--- config.mk ---
export PLATFORM = ihp-sg13g2
export DESIGN_NAME = imem_prog_loader_flat
export DESIGN_NICKNAME = d
export VERILOG_FILES = /design/src/rtl/imem_prog_loader_if.sv /design/src/rtl/imem_prog_loader.sv /design/src/flat_wrapper.sv
export SDC_FILE = /design/constraint.sdc
export NUM_CORES = 1
export LEC_CHECK = 0
export BUFFER_PORTS_ARGS = -buffer_cell sg13g2_buf_2
export CAP_MARGIN = 40
export CORE_ASPECT_RATIO = 0.8
export CORE_MARGIN = 25
export CORE_UTILIZATION = 55
export DETAILED_ROUTE_END_ITERATION = 8
export PLACE_DENSITY = 0.89
export SYNTH_ARGS = -nofsm -noshare
export SYNTH_HDL_FRONTEND = slang
export SYNTH_SLANG_ARGS = --single-unit
--- constraint.sdc ---
create_clock -name clk -period 1.9 [get_ports clk]
set_input_delay 0.285 -clock clk [delete_from_list [all_inputs] [get_ports clk]]
set_output_delay 0.285 -clock clk [all_outputs]
set_load 0.02 [all_outputs]
--- src/rtl/imem_prog_loader_if.sv ---
// Byte-stream ingress and instruction-memory write bundle
// for the program loader.
interface imem_prog_loader_if #(
  parameter int ADDR_W = 10
);
  logic              in_valid;
  logic [7:0]        in_data;
  logic              in_ready;
  logic              reload;
  logic              imem_we;
  logic [ADDR_W-1:0] imem_addr;
  logic [31:0]       imem_wdata;
  logic              core_hold;
  logic              load_done;
  logic              load_err;

  modport master (
    output in_valid,
    output in_data,
    input  in_ready,
    output reload,
    input  imem_we,
    input  imem_addr,
    input  imem_wdata,
    input  core_hold,
    input  load_done,
    input  load_err
  );

  modport slave (
    input  in_valid,
    input  in_data,
    output in_ready,
    input  reload,
    output imem_we,
    output imem_addr,
    output imem_wdata,
    output core_hold,
    output load_done,
    output load_err
  );
endinterface

--- src/rtl/imem_prog_loader.sv ---
// Loads a length-prefixed, XOR-checksummed byte image into
// instruction memory and holds the core until it verifies.
module imem_prog_loader #(
  parameter int ADDR_W     = 10,
  parameter int IMEM_DEPTH = 1024
) (
  input  logic clk,
  input  logic reset,
  imem_prog_loader_if.slave bus
);

  typedef enum logic [2:0] {
    S_HDR0,
    S_HDR1,
    S_DATA,
    S_CSUM,
    S_DONE,
    S_ERR
  } state_e;

  localparam logic [16:0] DEPTH = 17'(IMEM_DEPTH);

  state_e            state_q, state_d;
  logic [15:0]       cnt_q, cnt_d;
  logic [15:0]       widx_q, widx_d;
  logic [1:0]        bidx_q, bidx_d;
  logic [7:0]        acc_q, acc_d;
  logic [23:0]       wbuf_q, wbuf_d;
  logic              we_q, we_d;
  logic [ADDR_W-1:0] addr_q, addr_d;
  logic [31:0]       wdata_q, wdata_d;

  logic        ready;
  logic        accept;
  logic [15:0] n_hdr;

  assign ready  = (state_q == S_HDR0) || (state_q == S_HDR1) ||
                  (state_q == S_DATA) || (state_q == S_CSUM);
  assign accept = bus.in_valid && ready;
  assign n_hdr  = {bus.in_data, cnt_q[7:0]};

  always_ff @(posedge clk) begin
    if (reset) begin
      state_q <= S_HDR0;
      cnt_q   <= '0;
      widx_q  <= '0;
      bidx_q  <= '0;
      acc_q   <= '0;
      wbuf_q  <= '0;
      we_q    <= 1'b0;
      addr_q  <= '0;
      wdata_q <= '0;
    end else begin
      state_q <= state_d;
      cnt_q   <= cnt_d;
      widx_q  <= widx_d;
      bidx_q  <= bidx_d;
      acc_q   <= acc_d;
      wbuf_q  <= wbuf_d;
      we_q    <= we_d;
      addr_q  <= addr_d;
      wdata_q <= wdata_d;
    end
  end

  always_comb begin
    state_d = state_q;
    cnt_d   = cnt_q;
    widx_d  = widx_q;
    bidx_d  = bidx_q;
    acc_d   = acc_q;
    wbuf_d  = wbuf_q;
    we_d    = 1'b0;
    addr_d  = addr_q;
    wdata_d = wdata_q;
    case (state_q)
      S_HDR0: begin
        if (accept) begin
          cnt_d[7:0] = bus.in_data;
          state_d    = S_HDR1;
        end
      end
      S_HDR1: begin
        if (accept) begin
          cnt_d[15:8] = bus.in_data;
          if ({1'b0, n_hdr} > DEPTH)
            state_d = S_ERR;
          else if (n_hdr == 16'd0)
            state_d = S_CSUM;
          else
            state_d = S_DATA;
        end
      end
      S_DATA: begin
        if (accept) begin
          acc_d  = acc_q ^ bus.in_data;
          bidx_d = bidx_q + 2'd1;
          case (bidx_q)
            2'd0: wbuf_d[7:0]   = bus.in_data;
            2'd1: wbuf_d[15:8]  = bus.in_data;
            2'd2: wbuf_d[23:16] = bus.in_data;
            default: begin
              we_d    = 1'b1;
              addr_d  = widx_q[ADDR_W-1:0];
              wdata_d = {bus.in_data, wbuf_q};
              widx_d  = widx_q + 16'd1;
              if (widx_q == cnt_q - 16'd1)
                state_d = S_CSUM;
            end
          endcase
        end
      end
      S_CSUM: begin
        if (accept)
          state_d = (bus.in_data == acc_q) ? S_DONE : S_ERR;
      end
      S_DONE, S_ERR: begin
        // Memory port registers keep their last values across reload
        if (bus.reload) begin
          state_d = S_HDR0;
          cnt_d   = '0;
          widx_d  = '0;
          bidx_d  = '0;
          acc_d   = '0;
        end
      end
      default: state_d = S_HDR0;
    endcase
  end

  assign bus.in_ready   = ready;
  assign bus.imem_we    = we_q;
  assign bus.imem_addr  = addr_q;
  assign bus.imem_wdata = wdata_q;
  assign bus.core_hold  = (state_q != S_DONE);
  assign bus.load_done  = (state_q == S_DONE);
  assign bus.load_err   = (state_q == S_ERR);

endmodule

--- src/flat_wrapper.sv ---
// flat-port wrapper written by rule: the top's interface ports become plain ports
module imem_prog_loader_flat 
#(
  parameter int ADDR_W     = 10,
  parameter int IMEM_DEPTH = 1024
)
  (clk, reset, bus_in_valid, bus_in_data, bus_in_ready, bus_reload, bus_imem_we, bus_imem_addr, bus_imem_wdata, bus_core_hold, bus_load_done, bus_load_err);
  imem_prog_loader_if #(.ADDR_W(ADDR_W)) bus_i ();
  input  logic clk;
  input  logic reset;
  input wire logic [$bits(bus_i.in_valid)-1:0] bus_in_valid;
  input wire logic [$bits(bus_i.in_data)-1:0] bus_in_data;
  output wire logic [$bits(bus_i.in_ready)-1:0] bus_in_ready;
  input wire logic [$bits(bus_i.reload)-1:0] bus_reload;
  output wire logic [$bits(bus_i.imem_we)-1:0] bus_imem_we;
  output wire logic [$bits(bus_i.imem_addr)-1:0] bus_imem_addr;
  output wire logic [$bits(bus_i.imem_wdata)-1:0] bus_imem_wdata;
  output wire logic [$bits(bus_i.core_hold)-1:0] bus_core_hold;
  output wire logic [$bits(bus_i.load_done)-1:0] bus_load_done;
  output wire logic [$bits(bus_i.load_err)-1:0] bus_load_err;
  assign bus_i.in_valid = bus_in_valid;
  assign bus_i.in_data = bus_in_data;
  assign bus_in_ready = bus_i.in_ready;
  assign bus_i.reload = bus_reload;
  assign bus_imem_we = bus_i.imem_we;
  assign bus_imem_addr = bus_i.imem_addr;
  assign bus_imem_wdata = bus_i.imem_wdata;
  assign bus_core_hold = bus_i.core_hold;
  assign bus_load_done = bus_i.load_done;
  assign bus_load_err = bus_i.load_err;
  imem_prog_loader #(.ADDR_W(ADDR_W), .IMEM_DEPTH(IMEM_DEPTH)) u_core (.clk(clk), .reset(reset), .bus(bus_i));
endmodule
==> results by stage <==
Synth:
- In the synthesized netlist, the cells that appear most often are nand2_1, dfrbpq_1, a21oi_1.
- For this run, the register share of the synthesized area comes to 0.522.
- The compound-gate portion of the synthesized area is 0.117.
- The post-synthesis share of cell area spent on and, or, nand and nor gates is 0.259.
- The multiplexer area fraction after synthesis is 0.00518.
- The largest total area in the synthesized netlist belongs to dfrbpq_1.
- By area, the combinational part of the netlist is dominated by simple AND/OR/NAND/NOR gates.
- The most used flip-flop cell after synthesis is dfrbpq_1.
- Counting every instance in the synthesized netlist gives 674.
- The synthesized cell area is between 0.01 and 0.015 mm2.
- The xor and xnor fraction of the mapped netlist area is 0.0400.
- The synthesized netlist contains 34 unique library cells.
- Among all cell types in the netlist, the one instantiated most often is nand2_1.
- The number of warnings issued by yosys is 1.
- The synthesized design contains about 110 register bits.
- Of the post-synthesis cell area, the dominant cell type holds 0.522.
- Sorting the synthesized cells by area gives the leading types as dfrbpq_1, nand2_1, a21oi_1, buf_1, nor2_1.
- Averaged over all synthesized cells, the footprint is roughly 16 um2.

Setup path:
- Walking the worst path, the cells encountered are nor3_1 > a21oi_1 > or4_1 > a221oi_1 > nand4_1 > o21ai_1 > a21o_1.
- The biggest fanout along the worst timing path is 6.
- For the worst flop-to-flop path, the logic depth is 7.
- The worst register-to-register path has a setup slack of ~360 ps.
- The launch point of the critical path is u_core.cnt_q[4].
- The capturing element type of the critical path is a flip-flop.
- In this run the critical register-to-register path is captured at u_core.state_q[0].
- The slowest stage of the critical path is the nor3_1 cell.
- Data on the critical path is required at its endpoint by around 2100 ps.
- The largest incremental delay on the critical path is about 270 ps.
- By startpoint and endpoint, the worst setup path is classified as flip-flop to flip-flop.
- The start of the worst register-to-register path is u_core.cnt_q[4].
- Data arrives at the worst endpoint at approximately 1700 ps.
- The kind of start point of the critical path is a flip-flop.

Floorplanning:
- The full die area is between 0.03 and 0.04 mm2.
- After floorplanning, the core was sized to cover around 0.019 mm2.
- The number of standard-cell rows in the floorplan is 32.
- Measured along the y axis, the die boundary spans ~170 um.
- The horizontal die dimension is roughly 200 um.
- The boundary pin count is slightly below 60.
- The initial utilization of the core area, before any placement, comes to 0.564.
- During tapcell insertion the tool placed 0 well taps.

STA:
- The smallest clock period supported by the final layout is computed as roughly 1500 ps.
- Setup repair after global routing left no endpoint under its margin.
- Static timing analysis puts the maximum clock frequency at ~0.65 GHz.
- For the pin with the worst max-slew slack, the measured transition is 331 ps.
- The final clock skew is between 10 and 15 ps.
- The number of hold violations in the final report is 0.
- Measured against its own limit, the worst slew margin works out to 0.868.
- Adding up every negative setup slack in the final design gives 0 ps.
- In the finished design, the share of the clock period the worst path needs comes to 0.810.
- The final max-slew violation count is 0.
- Setup violations remaining at the end of the flow were counted as 0.
- The max-fanout violation count is 1.

Layout:
- The repair_antennas step left the layout with diodes totalling 0.
- The filler cells instantiated in the layout total a little under 900.
- The finished cells cover roughly 0.012 mm2.
- At the end of the flow, the number of nets in the layout was a little under 900.
- From synthesis to final layout, the design area changed by 18.5%.
- In the final layout, the share of cells above drive strength 1 is 0.0998.

Min path:
- The endpoint of the worst hold path is u_core.wbuf_q[20].
- The startpoint identified for the worst hold timing path is bus_in_data[4].
- The path class of the tightest hold or removal check is input port to flip-flop.
- Counting instances, the worst hold path has a depth of 3.

Detailed routing:
- Dividing the detail-routed wire length by the instance count gives roughly 24 um.
- Detailed routing inserted a total of 4972 vias.
- The number of DRC violations after detailed routing is 0.
- The number of DRC markers after the initial detailed-route iteration is roughly 280.
- Dividing the detail-routed via count by the number of cells gives 5.84.
- The remaining antenna violation count is 0.
- The final wirelength is a little over 20000 um.
- The first TritonRoute pass finished after 4 iterations.

Pwr:
- The peak supply drop is 0.00898 V.
- In this run the power density over the cells is 435 mW/mm2.
- The leakage component of the power is between 400 and 500 nW.

CTS:
- The number of gates resized after CTS was 0.
- The clock passes through at most 2 buffers.
- The number of H-tree branching levels is 4.
- The cell sitting at the root of the clock tree is a buf_8.
- The TritonCTS clock tree is done.
- The number of setup buffers added after CTS is 0.
- In this run, CTS created clock tree buffers numbering 17.
- The hold buffer count at cts is 0.
- For the worst-skew pair, the clock arrives at the later sink with an insertion delay of about 300 ps.
- The CTS sink count is 112.
- Clock-pin slew was measured on the worst setup and hold paths at around 30 ps.

Global routing:
- The overall fraction of global-route tracks in use is 0.0787.
- The maximum number of pins on one net before global-route repair is 17.
- The number of antenna violations at the first check in global routing was 0.
- The total congestion overflow is 0.
- The first global-routing pass estimated between 30000 and 40000 um of wire.
- The via count of the first global-routing pass came to ~5k.

Placement:
- The global placement routability congestion is roughly 0.51.
- The half-perimeter wire length after placement is about 16000 um.
- Once placement finished, the instance area stood at between 0.01 and 0.015 mm2.
- The quantity of I/O buffers inserted on ports is 58.

Status:
- The final reports fail on max-fanout violations.
- The flow ran to the end, but the final reports show violations.

Flow run:
- The number of maximum-capacitance violations is 0.
==> final cells by class <==
class                      count  area [um2]  area share
sequential                   112        5490       0.440
multi-input combinational    487        4430       0.356
timing repair buffer         111         913      0.0732
tie                          112         813      0.0652
clock buffer                  17         749      0.0601
inverter                      13        70.8     0.00568
==> per-layer routing <==
| layer | vias up | GRT usage | wire [um] |
|---|---|---|---|
| Metal1 | 2570 | - | - |
| Metal2 | 2255 | 0.192 | 10600 |
| Metal3 | 145 | 0.128 | 9320 |
| Metal4 | 2 | 0.00159 | 826 |
| Metal5 | - | 0 | 48 |
==> worst max path at each step <==
| stage | slack, ps | cells past startpoint | end |
|---|---|---|---|
| 3_3_place_gp | 430 | 9 | u_core.bus.imem_addr[6] |
| 5_1_grt | 220 | 8 | u_core.bus.imem_wdata[4] |
| 4_1_cts | 390 | 8 | u_core.bus.imem_wdata[4] |
| 6_report | 360 | 7 | u_core.state_q[0] |
| 2_1_floorplan | 530 | 9 | u_core.widx_q[9] |
| 3_5_place_dp | 350 | 8 | u_core.bus.imem_wdata[4] |
==> through the flow <==
stage	util	total power [mW]	hold slack, ps	setup slack [ps]	cells
floorplan	-	3.48	273	526	785
global placement	0.629	3.53	282	429	835
detailed placement	0.629	3.54	284	352	835
CTS	0.669	5.43	177	392	852
global route	0.669	5.56	184	219	852
finish	0.669	5.43	194	361	852
==> kinds of logic (layout without fill, tap and decap cells) <==
kind of cell / Yosys count / in the layout
XOR/XNOR: 29 / 29
other: 1 / 112
AO/OA/AOI/OAI: 131 / 131
flip-flops: 112 / 112
buffers and inverters: 74 / 141
AND/OR/NAND/NOR: 324 / 324
multiplexers: 3 / 3
==> sequential cells by signal, summed over array words and instances (netlist names) <==
name	flops
u_core.bidx_q	2
u_core.cnt_q	16
u_core.bus.imem_wdata	32
u_core.bus.imem_we	1
u_core.state_q	3
u_core.wbuf_q	24
u_core.widx_q	16
u_core.bus.imem_addr	10
u_core.acc_q	8
==> cell usage in the layout (no fill, tap or decap), drive strengths merged <==
cell and n:
a21o 3, a21oi 96, a221oi 3, a22oi 9, and2 6, and3 3
and4 1, buf 128, dfrbpq 112, inv 13, mux2 3, nand2 164
nand2b 7, nand3 29, nand3b 8, nand4 9, nor2 43, nor2b 19
nor3 18, nor4 9, o21ai 20, or2 2, or3 4, or4 2
tiehi 112, xnor2 13, xor2 16
==> critical path, delay by kind of cell, from the launching register on <==
| family | cells | cell delay (ps) |
|---|---|---|
| AO/OA/AOI/OAI | 4 | 570 |
| AND/OR/NAND/NOR | 3 | 610 |
| flip-flops | 1 | 240 |
==> power by group <==
| group | total, mW | switching (mW) | internal, mW |
|---|---|---|---|
| sequential | 3.25 | 0.0237 | 3.22 |
| clock | 1.91 | 0.645 | 1.26 |
| combinational | 0.272 | 0.179 | 0.0927 |
No activity file was read; power rests on OpenSTA's default activity.
